==> src/rtl/coax_rx_word_deserializer_if.sv <==
// ---------------------------------------------------------------------------
// coax_rx_word_deserializer_if
//   Bundles the bit-level inputs and the word-level outputs of the coax
//   receive word deserializer.
//   master : drives rx/sample/synchronized and observes the word outputs.
//   slave  : the deserializer itself.
//   Signals:
//     rx, sample, synchronized     bit stream, sample strobe, bit-timer lock
//     active                       message in progress
//     data[DATA_BITS-1:0]          last received word
//     data_valid, parity_error     one-cycle word strobe and its parity flag
//     error, error_code[1:0]       one-cycle framing error pulse and its cause
// ---------------------------------------------------------------------------
interface coax_rx_word_deserializer_if #(
  parameter int DATA_BITS = 10
);
  logic                 rx;
  logic                 sample;
  logic                 synchronized;
  logic                 active;
  logic [DATA_BITS-1:0] data;
  logic                 data_valid;
  logic                 parity_error;
  logic                 error;
  logic [1:0]           error_code;

  modport master (
    output rx, sample, synchronized,
    input  active, data, data_valid, parity_error, error, error_code
  );

  modport slave (
    input  rx, sample, synchronized,
    output active, data, data_valid, parity_error, error, error_code
  );
endinterface

==> src/rtl/coax_rx_word_deserializer.sv <==
// ---------------------------------------------------------------------------
// coax_rx_word_deserializer
//   Turns the sampled coax bit stream into framed words: a sync bit of 1,
//   DATA_BITS data bits MSB first, then a parity bit. Each received word is
//   presented for one cycle with its parity check result. A sync bit of 0
//   after a word ends the message; a missing first sync bit or loss of bit
//   timer lock is reported as a framing error.
//   Ports:
//     clk      system clock, rising edge
//     reset_n  synchronous active-low reset
//     bus      coax_rx_word_deserializer_if.slave (see interface header)
//   Parameters:
//     DATA_BITS   data bits per word
//     ODD_PARITY  0: data + parity ones must be even, 1: must be odd
// ---------------------------------------------------------------------------
module coax_rx_word_deserializer #(
  parameter int DATA_BITS  = 10,
  parameter bit ODD_PARITY = 1'b0
) (
  input  logic                          clk,
  input  logic                          reset_n,
  coax_rx_word_deserializer_if.slave    bus
);

  localparam int CNT_W = (DATA_BITS > 1) ? $clog2(DATA_BITS) : 1;

  localparam logic [1:0] ERR_SYNC_LOST   = 2'b01;
  localparam logic [1:0] ERR_NO_START    = 2'b10;

  typedef enum logic [2:0] {
    S_IDLE,
    S_START,
    S_DATA,
    S_PARITY,
    S_SYNC,
    S_END
  } state_t;

  // True when the ones count over data plus parity bit disagrees with the
  // configured parity sense.
  function automatic logic parity_fail(input logic [DATA_BITS-1:0] word,
                                       input logic                 pbit);
    return ((^word) ^ pbit) != ODD_PARITY;
  endfunction

  state_t               state_q,   state_d;
  logic                 sync_prev_q;
  logic                 armed_q;
  logic [CNT_W-1:0]     cnt_q,     cnt_d;
  logic [DATA_BITS-1:0] shift_q,   shift_d;
  logic                 active_q,  active_d;
  logic [DATA_BITS-1:0] data_q,    data_d;
  logic                 dv_q,      dv_d;
  logic                 perr_q,    perr_d;
  logic                 err_q,     err_d;
  logic [1:0]           code_q,    code_d;

  logic                 sync_rise;
  logic                 in_message;

  // armed_q stays low for the first cycle out of reset so that a lock flag
  // already high during reset is absorbed into sync_prev_q rather than
  // being seen as a fresh rising edge.
  assign sync_rise  = armed_q && bus.synchronized && !sync_prev_q;

  assign in_message = (state_q == S_START) || (state_q == S_DATA) ||
                      (state_q == S_PARITY) || (state_q == S_SYNC);

  always_comb begin
    state_d  = state_q;
    cnt_d    = cnt_q;
    shift_d  = shift_q;
    active_d = active_q;
    data_d   = data_q;
    dv_d     = 1'b0;
    perr_d   = perr_q;
    err_d    = 1'b0;
    code_d   = code_q;

    // Loss of lock takes priority over any coincident sample; the partial
    // word is dropped and data_q keeps the last complete word.
    if (in_message && !bus.synchronized) begin
      state_d  = S_IDLE;
      active_d = 1'b0;
      err_d    = 1'b1;
      code_d   = ERR_SYNC_LOST;
    end else begin
      unique case (state_q)
        S_IDLE: begin
          active_d = 1'b0;
          if (sync_rise) begin
            state_d = S_START;
          end
        end

        S_START: begin
          if (bus.sample) begin
            if (bus.rx) begin
              state_d  = S_DATA;
              active_d = 1'b1;
              cnt_d    = '0;
            end else begin
              state_d = S_IDLE;
              err_d   = 1'b1;
              code_d  = ERR_NO_START;
            end
          end
        end

        S_DATA: begin
          if (bus.sample) begin
            shift_d = {shift_q[DATA_BITS-2:0], bus.rx};
            if (cnt_q == CNT_W'(DATA_BITS - 1)) begin
              state_d = S_PARITY;
            end else begin
              cnt_d = cnt_q + CNT_W'(1);
            end
          end
        end

        S_PARITY: begin
          if (bus.sample) begin
            data_d  = shift_q;
            dv_d    = 1'b1;
            perr_d  = parity_fail(shift_q, bus.rx);
            state_d = S_SYNC;
          end
        end

        S_SYNC: begin
          if (bus.sample) begin
            if (bus.rx) begin
              state_d = S_DATA;
              cnt_d   = '0;
            end else begin
              state_d  = S_END;
              active_d = 1'b0;
            end
          end
        end

        S_END: begin
          if (!bus.synchronized) begin
            state_d = S_IDLE;
          end
        end

        default: begin
          state_d  = S_IDLE;
          active_d = 1'b0;
        end
      endcase
    end
  end

  always_ff @(posedge clk) begin
    if (!reset_n) begin
      state_q     <= S_IDLE;
      sync_prev_q <= 1'b0;
      armed_q     <= 1'b0;
      cnt_q       <= '0;
      active_q    <= 1'b0;
      data_q      <= '0;
      dv_q        <= 1'b0;
      perr_q      <= 1'b0;
      err_q       <= 1'b0;
      code_q      <= 2'b00;
    end else begin
      state_q     <= state_d;
      sync_prev_q <= bus.synchronized;
      armed_q     <= 1'b1;
      cnt_q       <= cnt_d;
      active_q    <= active_d;
      data_q      <= data_d;
      dv_q        <= dv_d;
      perr_q      <= perr_d;
      err_q       <= err_d;
      code_q      <= code_d;
    end
  end

  // Shift register only holds in-flight bits; it is always rewritten before
  // being loaded into data_q, so it needs no reset.
  always_ff @(posedge clk) begin
    shift_q <= shift_d;
  end

  assign bus.active       = active_q;
  assign bus.data         = data_q;
  assign bus.data_valid   = dv_q;
  assign bus.parity_error = perr_q;
  assign bus.error        = err_q;
  assign bus.error_code   = code_q;

endmodule

==> src/flat_wrapper.sv <==
// flat-port wrapper written by rule: the top's interface ports become plain ports
module coax_rx_word_deserializer_flat 
#(
  parameter int DATA_BITS  = 10,
  parameter bit ODD_PARITY = 1'b0
)
  (clk, reset_n, bus_rx, bus_sample, bus_synchronized, bus_active, bus_data, bus_data_valid, bus_parity_error, bus_error, bus_error_code);
  coax_rx_word_deserializer_if #(.DATA_BITS(DATA_BITS)) bus_i ();
  input  logic clk;
  input  logic reset_n;
  input wire logic [$bits(bus_i.rx)-1:0] bus_rx;
  input wire logic [$bits(bus_i.sample)-1:0] bus_sample;
  input wire logic [$bits(bus_i.synchronized)-1:0] bus_synchronized;
  output wire logic [$bits(bus_i.active)-1:0] bus_active;
  output wire logic [$bits(bus_i.data)-1:0] bus_data;
  output wire logic [$bits(bus_i.data_valid)-1:0] bus_data_valid;
  output wire logic [$bits(bus_i.parity_error)-1:0] bus_parity_error;
  output wire logic [$bits(bus_i.error)-1:0] bus_error;
  output wire logic [$bits(bus_i.error_code)-1:0] bus_error_code;
  assign bus_i.rx = bus_rx;
  assign bus_i.sample = bus_sample;
  assign bus_i.synchronized = bus_synchronized;
  assign bus_active = bus_i.active;
  assign bus_data = bus_i.data;
  assign bus_data_valid = bus_i.data_valid;
  assign bus_parity_error = bus_i.parity_error;
  assign bus_error = bus_i.error;
  assign bus_error_code = bus_i.error_code;
  coax_rx_word_deserializer #(.DATA_BITS(DATA_BITS), .ODD_PARITY(ODD_PARITY)) u_core (.clk(clk), .reset_n(reset_n), .bus(bus_i));
endmodule
==> config.mk <==
export PLATFORM = ihp-sg13g2
export DESIGN_NAME = coax_rx_word_deserializer_flat
export DESIGN_NICKNAME = d
export VERILOG_FILES = /design/src/rtl/coax_rx_word_deserializer_if.sv /design/src/rtl/coax_rx_word_deserializer.sv /design/src/flat_wrapper.sv
export SDC_FILE = /design/constraint.sdc
export NUM_CORES = 1
export LEC_CHECK = 0
export BUFFER_PORTS_ARGS = -buffer_cell sg13g2_buf_1
export CORE_MARGIN = 20
export CORE_UTILIZATION = 57
export DETAILED_ROUTE_END_ITERATION = 8
export PLACE_DENSITY = 0.8
export SLEW_MARGIN = 20
export SYNTH_ARGS = -nofsm -noshare
export SYNTH_HDL_FRONTEND = slang
export SYNTH_SLANG_ARGS = --single-unit
==> constraint.sdc <==
create_clock -name clk -period 1 [get_ports clk]
set_input_delay 0.05 -clock clk [delete_from_list [all_inputs] [get_ports clk]]
set_output_delay 0.05 -clock clk [all_outputs]
set_load 0.02 [all_outputs]
=== Word-level counts from Yosys, hierarchy flattened ===
Cells that the tools add are included.

* $add $sub $neg: 1
* Eq/ne operators: 19
* Multiplexer cells: 30
* Bitwise logic cells: 6
* Reduce and logical (&&, ||, !) cells: 24

{| class="wikitable"
|+ Operator list
! kind !! number
|-
| 3-bit 2-to-1 mux || 8
|-
| 2-bit != test, second input constant || 9
|-
| 3-bit one-hot mux with 6 select lines || 1
|-
| 4-bit 2-to-1 mux || 4
|-
| 1-bit 2-to-1 mux || 14
|-
| 3-bit AND reduction || 4
|-
| 10-bit XOR reduction || 1
|-
| 2-bit by 1-bit != test with 1-bit output, second input constant || 4
|-
| 4-bit one-hot mux with 2 select lines || 1
|-
| 7-bit AND reduction || 1
|-
| 3-bit by 2-bit == test with 1-bit output, second input constant || 2
|-
| 3-bit == test, second input constant || 2
|-
| 6-bit AND reduction || 1
|-
| 2-bit nonzero test || 3
|-
| 3-bit OR reduction || 2
|-
| 1-bit inverter || 5
|-
| 5-bit AND reduction || 1
|-
| 4-bit by 1-bit adder with 4-bit output, second input constant || 1
|-
| 4-bit == test, second input constant || 1
|-
| 2-bit OR reduction || 2
|-
| 3-bit by 1-bit == test with 1-bit output, second input constant || 1
|-
| 1-bit logical AND || 3
|-
| 3-bit zero test || 1
|-
| 1-bit logical OR || 3
|-
| other kinds (4) || 5
|}

* Flip-flop bits (word level): 35
* Logic and storage cells: 92

=== Logic depth before layout (Yosys ltp) ===
Gate-level depths: netlist of the first run.

* Depth in word-level cells: 7
* Mapped depth: 7
* Depth with buffers taken out: 5

=== Worst setup path after synthesis of the first run ===
No wires, ideal clock.

* Path type: reg2reg
* Start: reg u_core.state_q[2]
* End: reg u_core.state_q[2]
* Library setup time: 0.125 ns
* Arrival: 0.765 ns
* Required time: 0.875 ns
* Slack: 0.110 ns
* Stages on the path, launching flop included: 7
* Path buffers: 2
* Clock period less this slack: 0.890 ns
* Cell sequence: dfrbpq_1 buf_8 buf_2 nor2b_1 a22oi_1 o21ai_1 nor2b_1

* Word-level cells in the longest chain between the ends: 6

{| class="wikitable"
|+ Ends and longest elaborated chain
! element !! line !! RTL
|-
| start: declaration || coax_rx_word_deserializer.sv:46 || <nowiki>state_t state_q, state_d;</nowiki>
|-
| start signal: assignment || coax_rx_word_deserializer.sv:169 || <nowiki>state_q <= state_d;</nowiki>
|-
| 3-bit by 1-bit == test with 1-bit output or 3-bit by 2-bit == test with 1-bit output (tied branches) || coax_rx_word_deserializer.sv:66, coax_rx_word_deserializer.sv:88 ||
|-
| 1-bit logical OR (2 in a row) || coax_rx_word_deserializer.sv:66 || <nowiki>assign in_message = (state_q == S_START) || (state_q == S_DATA) ||</nowiki>
|-
| 1-bit logical OR || coax_rx_word_deserializer.sv:67 || <nowiki>(state_q == S_PARITY) || (state_q == S_SYNC);</nowiki>
|-
| 1-bit logical AND || coax_rx_word_deserializer.sv:82 || <nowiki>if (in_message && !bus.synchronized) begin</nowiki>
|-
| 2-bit OR reduction (no line) || - ||
|}

Several ways; a longest one is shown, not always the timed one.
A chain may end at the register's enable or synchronous reset.

=== Worst setup path in the final report of the first run ===
* Start: reg u_core.state_q[1]
* End: reg u_core.perr_q (netlist: u_core.bus.parity_error)

* Word-level cells in the longest chain between the ends: 7

{| class="wikitable"
|+ Ends and longest elaborated chain
! element !! line !! RTL
|-
| 3-bit by 1-bit == test with 1-bit output or 3-bit by 2-bit == test with 1-bit output (tied branches) || coax_rx_word_deserializer.sv:66 ||
|-
| 1-bit logical OR (2 in a row) || coax_rx_word_deserializer.sv:66 ||
|-
| 1-bit logical OR || coax_rx_word_deserializer.sv:67 ||
|-
| 1-bit logical AND || coax_rx_word_deserializer.sv:82 ||
|-
| 1-bit inverter (no line) || - ||
|-
| 3-bit AND reduction (no line) (*) || - ||
|-
| end signal: assignment || coax_rx_word_deserializer.sv:176 || <nowiki>perr_q <= perr_d;</nowiki>
|-
| end: declaration || coax_rx_word_deserializer.sv:54 || <nowiki>logic perr_q, perr_d;</nowiki>
|}

Mark *: on every way between the ends. The rest lies on a longest branch, timed or not.

==> results, run 1 <==
- The area of the mapped netlist is 3226 um2.
- The smallest clock period supported by the final layout is computed as 1.011 ns.
- The overall via count from detail_route is 1,448.
- Data arrives at the worst endpoint at 1.10 ns.
- The CTS tree is built.
- The DRC marker count from the first detailed-route iteration is 91.
- Detailed placement finished with a half-perimeter wire length of 3.815 mm.
- The most frequent cell on the critical path is sg13g2_nand3_1.
- The number of max-fanout violations in the final report is 0.
- The path with the worst hold slack has its endpoint at u_core.shift_q[0].
- At the end of routability-driven placement, the weighted congestion stood at 0.4945.
- During I/O placement, the number of pins put on the boundary was 21.
- The count of buffers added on input and output ports is 20.
- The repair_antennas step left the layout with diodes totalling 0.
- The sum of Metal4 wire segment lengths after detailed routing is 125 um.
- The startpoint identified for the worst register-to-register timing path is u_core.state_q[1].
- Of the total synthesized cell area, the portion taken by XOR and XNOR cells is 0.04500.
- The maximum clock frequency is 989.4 MHz.
- For this configuration, the core starts out at a cell density of 0.5999.
- Entering global routing, the biggest net connects 9 pins.
- The placed standard-cell area is 3640 um2.
- The run finished, with violations left.
- Among all stages on the critical path, the largest delay is contributed by sg13g2_dfrbpq_2.
- Dividing the detail-routed via count by the number of cells gives 5.383.
- The share of the Yosys chip area taken by registers is 0.5315.
- The final worst setup slack is -0.01070 ns.
- After the last flow step, the layout net total stands at 271.
- The post-synthesis area per instance is 17.92 um2.
- Of the total synthesized cell area, the portion taken by AND, OR, NAND and NOR gates is 0.1839.
- The die span in y is 115.2 um.
- The total of flip-flops plus latches after synthesis is 35.
- The clock net sink count is 35.
- The checks that failed: negative setup slack.
- The max-slew violation count came to 0.
- TritonCTS created 9 clock buffers.
- The fraction of power consumed by the clock network is 0.243.
- The highest-utilization routing layer at the global route stage is Metal2.
- The relative area change from synthesis to final layout is 21.82%.
- The switching part of the total is 0.1590.
- The die covers 13,280 um2.
- Setup repair after global routing could not meet its margin everywhere.
- The critical path's top delay family is simple AND/OR/NAND/NOR gates.
- In the final layout, the share of cells above drive strength 1 is 0.09665.
- Summed over all layers, the routed wires come to 5.204 mm.
- The clock tree synthesis step divided the H-tree into 3 levels.
- The number of global-route vias before repair is 1,451.
- The share of the cycle needed by the critical path after routing is 1.011.
- STA classifies the critical path startpoint as a flip-flop.
- The maximum fanout encountered on the critical timing path is 6.
- The number of fillers in the final layout is 262.
- STA classifies the critical path endpoint as a flip-flop.
- Clock-pin slew was measured on the worst setup and hold paths at 0.04 ns.
- The total net switching power is 0.0004432 W.
- The register cell area after layout is 1718 um2.
- The final cell area excluding filler cells is 3930 um2.
- The total of warnings raised by yosys is 1.
- In this run the worst hold path is classified as in2reg.
- The signal on the critical path passes through nand3_1, buf_1, nor3_2, buf_8, nand3_1, mux2_1, o21ai_1.
- The number of antenna violations at the first check in global routing is 0.
- The number of cells on the worst reg-to-reg path is 7.
- At the later pin of the worst-skew pair, clock insertion delay measures 0.22 ns.
- The hold path startpoint is bus_rx.
- The clock arrives with 0.005419 ns of skew.
- The Metal3 wirelength from detailed routing is 2.347 mm.
- The critical path is of the reg2reg type.
- The instance count along the most critical hold path is 2.
- Headroom to the max-slew limit came out at 0.9224.
- The Metal2 usage in global routing is 0.1412.
- The tool flagged a number of max-cap violations equal to 0.
- The endpoint identified for the worst register-to-register timing path is u_core.bus.parity_error.
- The fraction of the mapped netlist area in compound gates came to 0.1108.
- Dividing the detail-routed wire length by the instance count gives 19.35 um.
- Summing all multi-input logic gate instances after layout gives 1323 um2.
- The leakage power summed over all cells is 107.0 nW.
- IR analysis of the VDD net gives a maximum drop of 0.004900 V.
- The power per cell area is 709.3 nW/um2.
- The width of the die is 115.2 um.
- The critical path contains buffers and inverters numbering 2 combined.
- The detail route stage leaves a number of antenna-violating nets equal to 0.
- The remaining routing DRC violations is 0.
- The tree is rooted in a sg13g2_buf_4.
- The first-pass detailed-route iteration total is 4.
- The first-pass GRT wire length is 8.359 mm.
- The count of cell types in the netlist is 28.
- The largest buffer count on any clock path is 2.
- The final total power is 0.002788 W.
- The proportion of synthesized area in mux cells is 0.06187.
- The share of total power dissipated in sequential elements is 0.696.
- Setup violations remaining at the end of the flow were counted as 1.
- Synthesis produced 180 cells.
- The measured slew at the worst slew-check pin is 0.1946 ns.
- After synthesis, the largest family of logic cells by area is simple AND/OR/NAND/NOR gates.
- The total congestion overflow is 0.
- In this run the number of cells on the critical path is 7.
- The total area inside the core boundary comes to 5378 um2.
- The final cell utilization of the core is 0.7308.
- The critical path data required time is 1.09 ns.
- The overall fraction of global-route tracks in use is 0.05633.
- For this run, global-route usage on Metal4 was measured as 0.
- The tap cell count is 0.
- The share of total power dissipated in combinational logic is 0.061.
- The largest incremental delay on the critical path is 0.19 ns.
- The global routing usage on Metal3 is 0.09055.
- The number of failing hold endpoints at the final stage is 0.
- For this block, wires on Metal2 add up to 2.731 mm.
- The register-to-register setup slack is -0.01 ns.
- The internal portion of the total power is 0.002344 W.
- The row count is 19.
[state kept, by name, summed over array words and instances, names as in the netlist]
register	cells
u_core.bus.data	10
u_core.bus.error	1
u_core.bus.active	1
u_core.shift_q	10
u_core.state_q	3
u_core.bus.error_code	2
u_core.cnt_q	4
u_core.sync_prev_q	1
u_core.bus.data_valid	1
u_core.armed_q	1
u_core.bus.parity_error	1
[worst max-delay path by stage]
stage,to,from,slack [ns]
floorplan,u_core.state_q[2],u_core.state_q[2],0.11
global placement,u_core.cnt_q[2],u_core.state_q[1],0.04
detailed placement,u_core.cnt_q[2],u_core.state_q[1],0.02
CTS,u_core.bus.data[6],u_core.state_q[1],0.009
global route,u_core.cnt_q[2],u_core.cnt_q[0],-0.08
finish,u_core.bus.parity_error,u_core.state_q[1],-0.01
[power by group through the flow]
stage	logic (W)	registers [W]	clock network, W
3_3_place_gp	0.000155	0.00196	0
2_1_floorplan	0.000119	0.00197	0
5_1_grt	0.000189	0.00194	0.000759
4_1_cts	0.000160	0.00194	0.000696
3_5_place_dp	0.000157	0.00196	0
6_report	0.000170	0.00194	0.000678
[metal layers]
layer,share of wire,vias to the layer above
Metal1,-,777
Metal3,0.45,38
Metal5,0,-
Metal2,0.52,633
Metal4,0.024,0
[placed cells by master (no fill, tap or decap), drive strengths merged]
master       count
or3              2
a221oi           2
tiehi           35
o21ai           11
nand3b           3
xnor2            8
inv             13
and2             1
buf             60
dfrbpq          35
xor2             2
nor2b            5
nor3             4
mux2            11
nand3            7
dlygate4sd3      1
nand2           21
or4              1
a21oi           20
a21o             2
nor2             6
nand2b          13
nand4            2
or2              2
a22oi            2
[repair_timing]
item	in CTS	in global routing
gates resized for setup	2	12
pin swaps	0	7
setup endpoints to repair	2	30
endpoints found under the hold margin	1	0
hold buffers	1	0
gates cloned	0	0
setup buffers	0	6
[metrics by stage]
| stage | cells | TNS [ns] | setup WS [ns] | hold WS, ns |
|---|---|---|---|---|
| CTS | 263 | 0 | 0.009484 | 0.09550 |
| floorplan | 214 | 0 | 0.1100 | 0.08223 |
| detailed placement | 248 | 0 | 0.01537 | 0.2048 |
| global route | 269 | -0.4854 | -0.08466 | 0.08593 |
| finish | 269 | -0.01070 | -0.01070 | 0.1005 |
| global placement | 248 | 0 | 0.04427 | 0.2148 |
[synth_stat cells, drive strengths merged]
cell type	number	area, um2
xnor2	8	116.1
nand4	2	21.77
xor2	2	29.03
nand2b	13	117.9
a221oi	2	29.03
nand3b	3	38.10
a22oi	2	21.70
inv	8	43.55
o21ai	11	99.79
or4	1	14.52
nor2b	5	45.36
and2	1	9.072
nor2	6	43.55
mux2	11	199.6
dfrbpq	35	1715
a21o	2	25.40
nor3	4	43.55
a21oi	20	181.4
or2	2	18.14
tiehi	1	7.258
buf	11	165.1
nand2	21	152.4
nand3	7	63.50
or3	2	25.40
[cells by family after synthesis]
| logic type | after synthesis |
|---|---|
| compound gates | 37 |
| other cells | 1 |
| simple gates | 67 |
| buf+inv | 19 |
| mux | 11 |
| xor+xnor | 10 |
| flops | 35 |
[layout make-up]
class	count	share of cell area
clock buffer	9	0.03324
clock inverter	5	0.006925
inverter	8	0.01108
multi-input combinational	125	0.3366
sequential	35	0.4372
tie	35	0.06464
timing repair buffer	52	0.1103
[worst reg2reg max path, delay by kind of cell, from the launching register on]
| kind | cells | stage delay [ns] |
|---|---|---|
| and+or+nand+nor | 3 | 0.29 |
| buffers and inverters | 2 | 0.21 |
| DFF | 1 | 0.19 |
| muxes | 1 | 0.14 |
| AOI/OAI and AO/OA | 1 | 0.04 |
Note: power is estimated with default switching activity, not from simulation.
==> inputs of run 2 (changes only) <==
--- a/config.mk
+++ b/config.mk
@@ -5,11 +5,13 @@
 export SDC_FILE = /design/constraint.sdc
 export NUM_CORES = 1
 export LEC_CHECK = 0
-export BUFFER_PORTS_ARGS = -buffer_cell sg13g2_buf_1
+export CORE_ASPECT_RATIO = 1.1
 export CORE_MARGIN = 20
-export CORE_UTILIZATION = 57
+export CORE_UTILIZATION = 61
 export DETAILED_ROUTE_END_ITERATION = 8
+export DONT_BUFFER_PORTS = 1
 export PLACE_DENSITY = 0.8
+export SETUP_SLACK_MARGIN = 0.1
 export SLEW_MARGIN = 20
 export SYNTH_ARGS = -nofsm -noshare
 export SYNTH_HDL_FRONTEND = slang
==> run 2 against run 1 <==
- the run still ends with negative setup slack unresolved
- clock-buffer cell count unchanged
- sequential power about the same
- critical path depth decreased by 1
- worst setup slack got worse by 0.011 ns
- worst hold slack got worse by 0.054 ns
- combinational power about the same
- register-to-register slack about the same
- first-iteration DRC count increased by 25%
- via count increased by 1.7%
- wire length increased by 14%
- sequential share of layout area decreased by 1.6 points
- critical endpoint is now u_core.cnt_q[2]
- largest power group unchanged
==> results, run 2 (synthesis results as in run 1) <==
- The most common library cell in the layout ignoring fill and taps is sg13g2_tiehi (was sg13g2_buf_1).
- The endpoint of the worst hold path is u_core.bus.parity_error (was u_core.shift_q[0]).
- The maximum clock frequency is 978.3 MHz (was 989.4 MHz).
- The max-slew violation count was 0 (unchanged).
- The peak supply drop is 0.008730 V (was 0.004900 V).
- Status: complete, but fails checks (unchanged).
- The clock-pin slew on the worst setup and hold paths is 0.04 ns (about the same).
- The clock network latency to the later pin of the worst-skew pair was 0.22 ns (about the same).
- The tap cell count is 0 (unchanged).
- Unrepaired setup endpoints after global routing: true (unchanged).
- The register cell area after layout is 1727 um2 (was 1718 um2).
- The endpoint of the worst register-to-register path is u_core.cnt_q[2] (was u_core.bus.parity_error).
- The width of the die is 109.3 um (was 115.2 um).
- The row count came to 19 (unchanged).
- The post-route antenna net violation count is 0 (unchanged).
- The beginning of the worst register-to-register path is u_core.state_q[1] (unchanged).
- The final count of negative-setup-slack endpoints is 4 (was 1).
- The die span in y is 116.3 um (was 115.2 um).
- The maximum fanout encountered on the critical timing path is 7 (was 6).
- The proportion of layout cells with a drive suffix above 1 is 0.1860 (was 0.09665).
- The overall via count from detail_route came to 1,472 (was 1,448).
- The remaining routing DRC violations is 0 (unchanged).
- The overall fraction of global-route tracks in use came to 0.06102 (was 0.05633).
- The number of max-fanout violations in the final report was 0 (unchanged).
- The remaining max-slew budget at the tightest pin is 0.9121 (was 0.9224).
- The arrival time reported for the critical path endpoint was 1.10 ns (about the same).
- The antenna diode count is 0 (unchanged).
- The critical path data required time was 1.08 ns (was 1.09 ns).
- The final wirelength is 5.931 mm (was 5.204 mm).
- The estimated wirelength of the detail-placed design is 3.854 mm (was 3.815 mm).
- The share of the cycle needed by the critical path after routing is 1.022 (was 1.011).
- The kind of critical path was reg2reg (unchanged).
- The buffer cell driving the clock tree root is sg13g2_buf_4 (unchanged).
- The I/O pin count is 21 (unchanged).
- The final cell utilization of the core is 0.8264 (was 0.7308).
- The leakage power summed over all cells came to 83.42 nW (was 107.0 nW).
- The number of buffers inserted by port buffering came to 0 (was 20).
- The instance count along the most critical hold path is 3 (was 2).
- The DRC marker count from the first detailed-route iteration is 114 (was 91).
- The number of cells traversed by the worst register-to-register path came to 6 (was 7).
- The setup clock skew after layout is 0.006302 ns (was 0.005419 ns).
- The routability congestion estimate from global placement is 0.4680 (was 0.4945).
- Violated checks: negative setup slack (unchanged).
- The post-place setup slack is -0.02913 ns (was 0.01537 ns).
- The CTS tree is built (unchanged).
- The final worst hold slack is 0.04651 ns (was 0.1005 ns).
- The number of fillers in the final layout is 179 (was 262).
- The number of antenna violations at the first check in global routing is 0 (unchanged).
- The effective utilization at floorplan is 0.6499 (was 0.5999).
- The largest net degree at the start of global routing is 11 (was 9).
- The final worst setup slack came to -0.02219 ns (was -0.01070 ns).
- The number of nets in the finished design is 260 (was 271).
- The number of global-route vias before repair is 1,345 (was 1,451).
- The die outline area came to 12,710 um2 (was 13,280 um2).
- The nature of the critical path endpoint was a flip-flop (unchanged).
- The number of failing hold endpoints at the final stage is 0 (unchanged).
- The count of maximum capacitance violations came to 0 (unchanged).
- The area of the core is 4964 um2 (was 5378 um2).
- The multi-input logic area is 1363 um2 (was 1323 um2).
- The CTS H-tree depth is 3 (unchanged).
- The register-to-register setup slack is -0.02 ns (was -0.01 ns).
- The relative area change from synthesis to final layout is 27.17% (was 21.82%).
- The first-pass detailed-route iteration total is 4 (unchanged).
- Leading cell types in the layout, fill and taps excluded: sg13g2_tiehi (35), sg13g2_dfrbpq_1 (28), sg13g2_buf_1 (22), sg13g2_a21oi_1 (15) (was sg13g2_buf_1 (44), sg13g2_tiehi (35), sg13g2_dfrbpq_1 (33), sg13g2_nand2_1 (20), sg13g2_a21oi_1 (18)).
- The largest buffer count on any clock path is 2 (unchanged).
- The TritonCTS buffer count was 9 (unchanged).
- The measured slew at the worst slew-check pin is 0.2203 ns (was 0.1946 ns).
- The power per cell area is 685.6 nW/um2 (was 709.3 nW/um2).
- The total congestion overflow is 0 (unchanged).
- The clock net sink count is 35 (unchanged).
- The first-pass GRT wire length is 8.611 mm (was 8.359 mm).
- The kind of launch point of the worst setup path is a flip-flop (unchanged).
- The average wire length per cell after detail routing is 22.99 um (was 19.35 um).
- The hold path startpoint is reset_n (was bus_rx).
- The kind of path behind the tightest hold check is in2reg (unchanged).
- The post-layout minimum cycle time came to 1.022 ns (was 1.011 ns).
- The number of vias per cell is 5.705 (was 5.383).
-- run 2: cell types whose count changed in the layout (fill, tap and decap cells not counted), sizes merged --
cell         previous run  this run
dlygate4sd3             1         4
buf                    60        46
-- run 2: per-stage QoR --
step	setup TNS, ns	area [um2]	power (W)	std cells
2_1_floorplan	0	3473	0.002084	214
3_3_place_gp	-0.01451	3491	0.002093	224
3_5_place_dp	-0.03479	3491	0.002098	224
4_1_cts	0	3877	0.002785	251
5_1_grt	-0.2531	4102	0.002892	258
6_report	-0.04573	4102	0.002812	258
-- run 2: report_power, final --
group | total [W] | internal [W] | switching, W
sequential | 0.00196 | 0.00193 | 0.0000253
combinational | 0.000168 | 0.0000786 | 0.0000897
clock | 0.000686 | 0.000345 | 0.000342
-- run 2: layout make-up --
| cell class | instances | share of cell area |
|---|---|---|
| Timing Repair Buffer | 41 | 0.1358 |
| Multi-Input combinational cell | 125 | 0.3322 |
| Clock inverter | 5 | 0.006634 |
| Sequential cell | 35 | 0.4211 |
| Clock buffer | 9 | 0.03184 |
| Inverter | 8 | 0.01061 |
| Tie cell | 35 | 0.06192 |
-- run 2: what timing repair did --
action	4_1_cts	5_1_grt
hold buffers	4	0
setup buffers	9	7
endpoints found under the hold margin	11	0
gates resized for setup	21	22
setup endpoints to repair	27	32
pin swaps	8	18
-- run 2: layer usage --
metal	vias up	routed length [um]	GRT usage
Metal3	44	2118	0.07827
Metal1	751	-	-
Metal5	-	0	0
Metal4	0	148	0
Metal2	677	3664	0.1795
-- run 2: worst max path at each step --
stage                            startpoint                  endpoint  slack (ns)  cells past startpoint
after CTS                 u_core.state_q[1]         u_core.shift_q[0]        0.03                      5
after floorplan           u_core.state_q[2]         u_core.state_q[2]        0.11                      6
after detailed placement  u_core.state_q[2]           u_core.cnt_q[2]       -0.03                      6
after global placement    u_core.state_q[2]           u_core.cnt_q[2]       -0.01                      6
final                     u_core.state_q[1]           u_core.cnt_q[2]       -0.02                      6
after global routing      u_core.state_q[1]  u_core.bus.error_code[0]       -0.05                      6
-- run 2: critical path, cell delays in order (launching register included) --
cell and delay (ns):
sg13g2_dfrbpq_2 0.20, sg13g2_buf_8 0.08, sg13g2_o21ai_1 0.14, sg13g2_nand3_1 0.20, sg13g2_nand2_2 0.09, sg13g2_nor2_2 0.05, sg13g2_a221oi_1 0.13
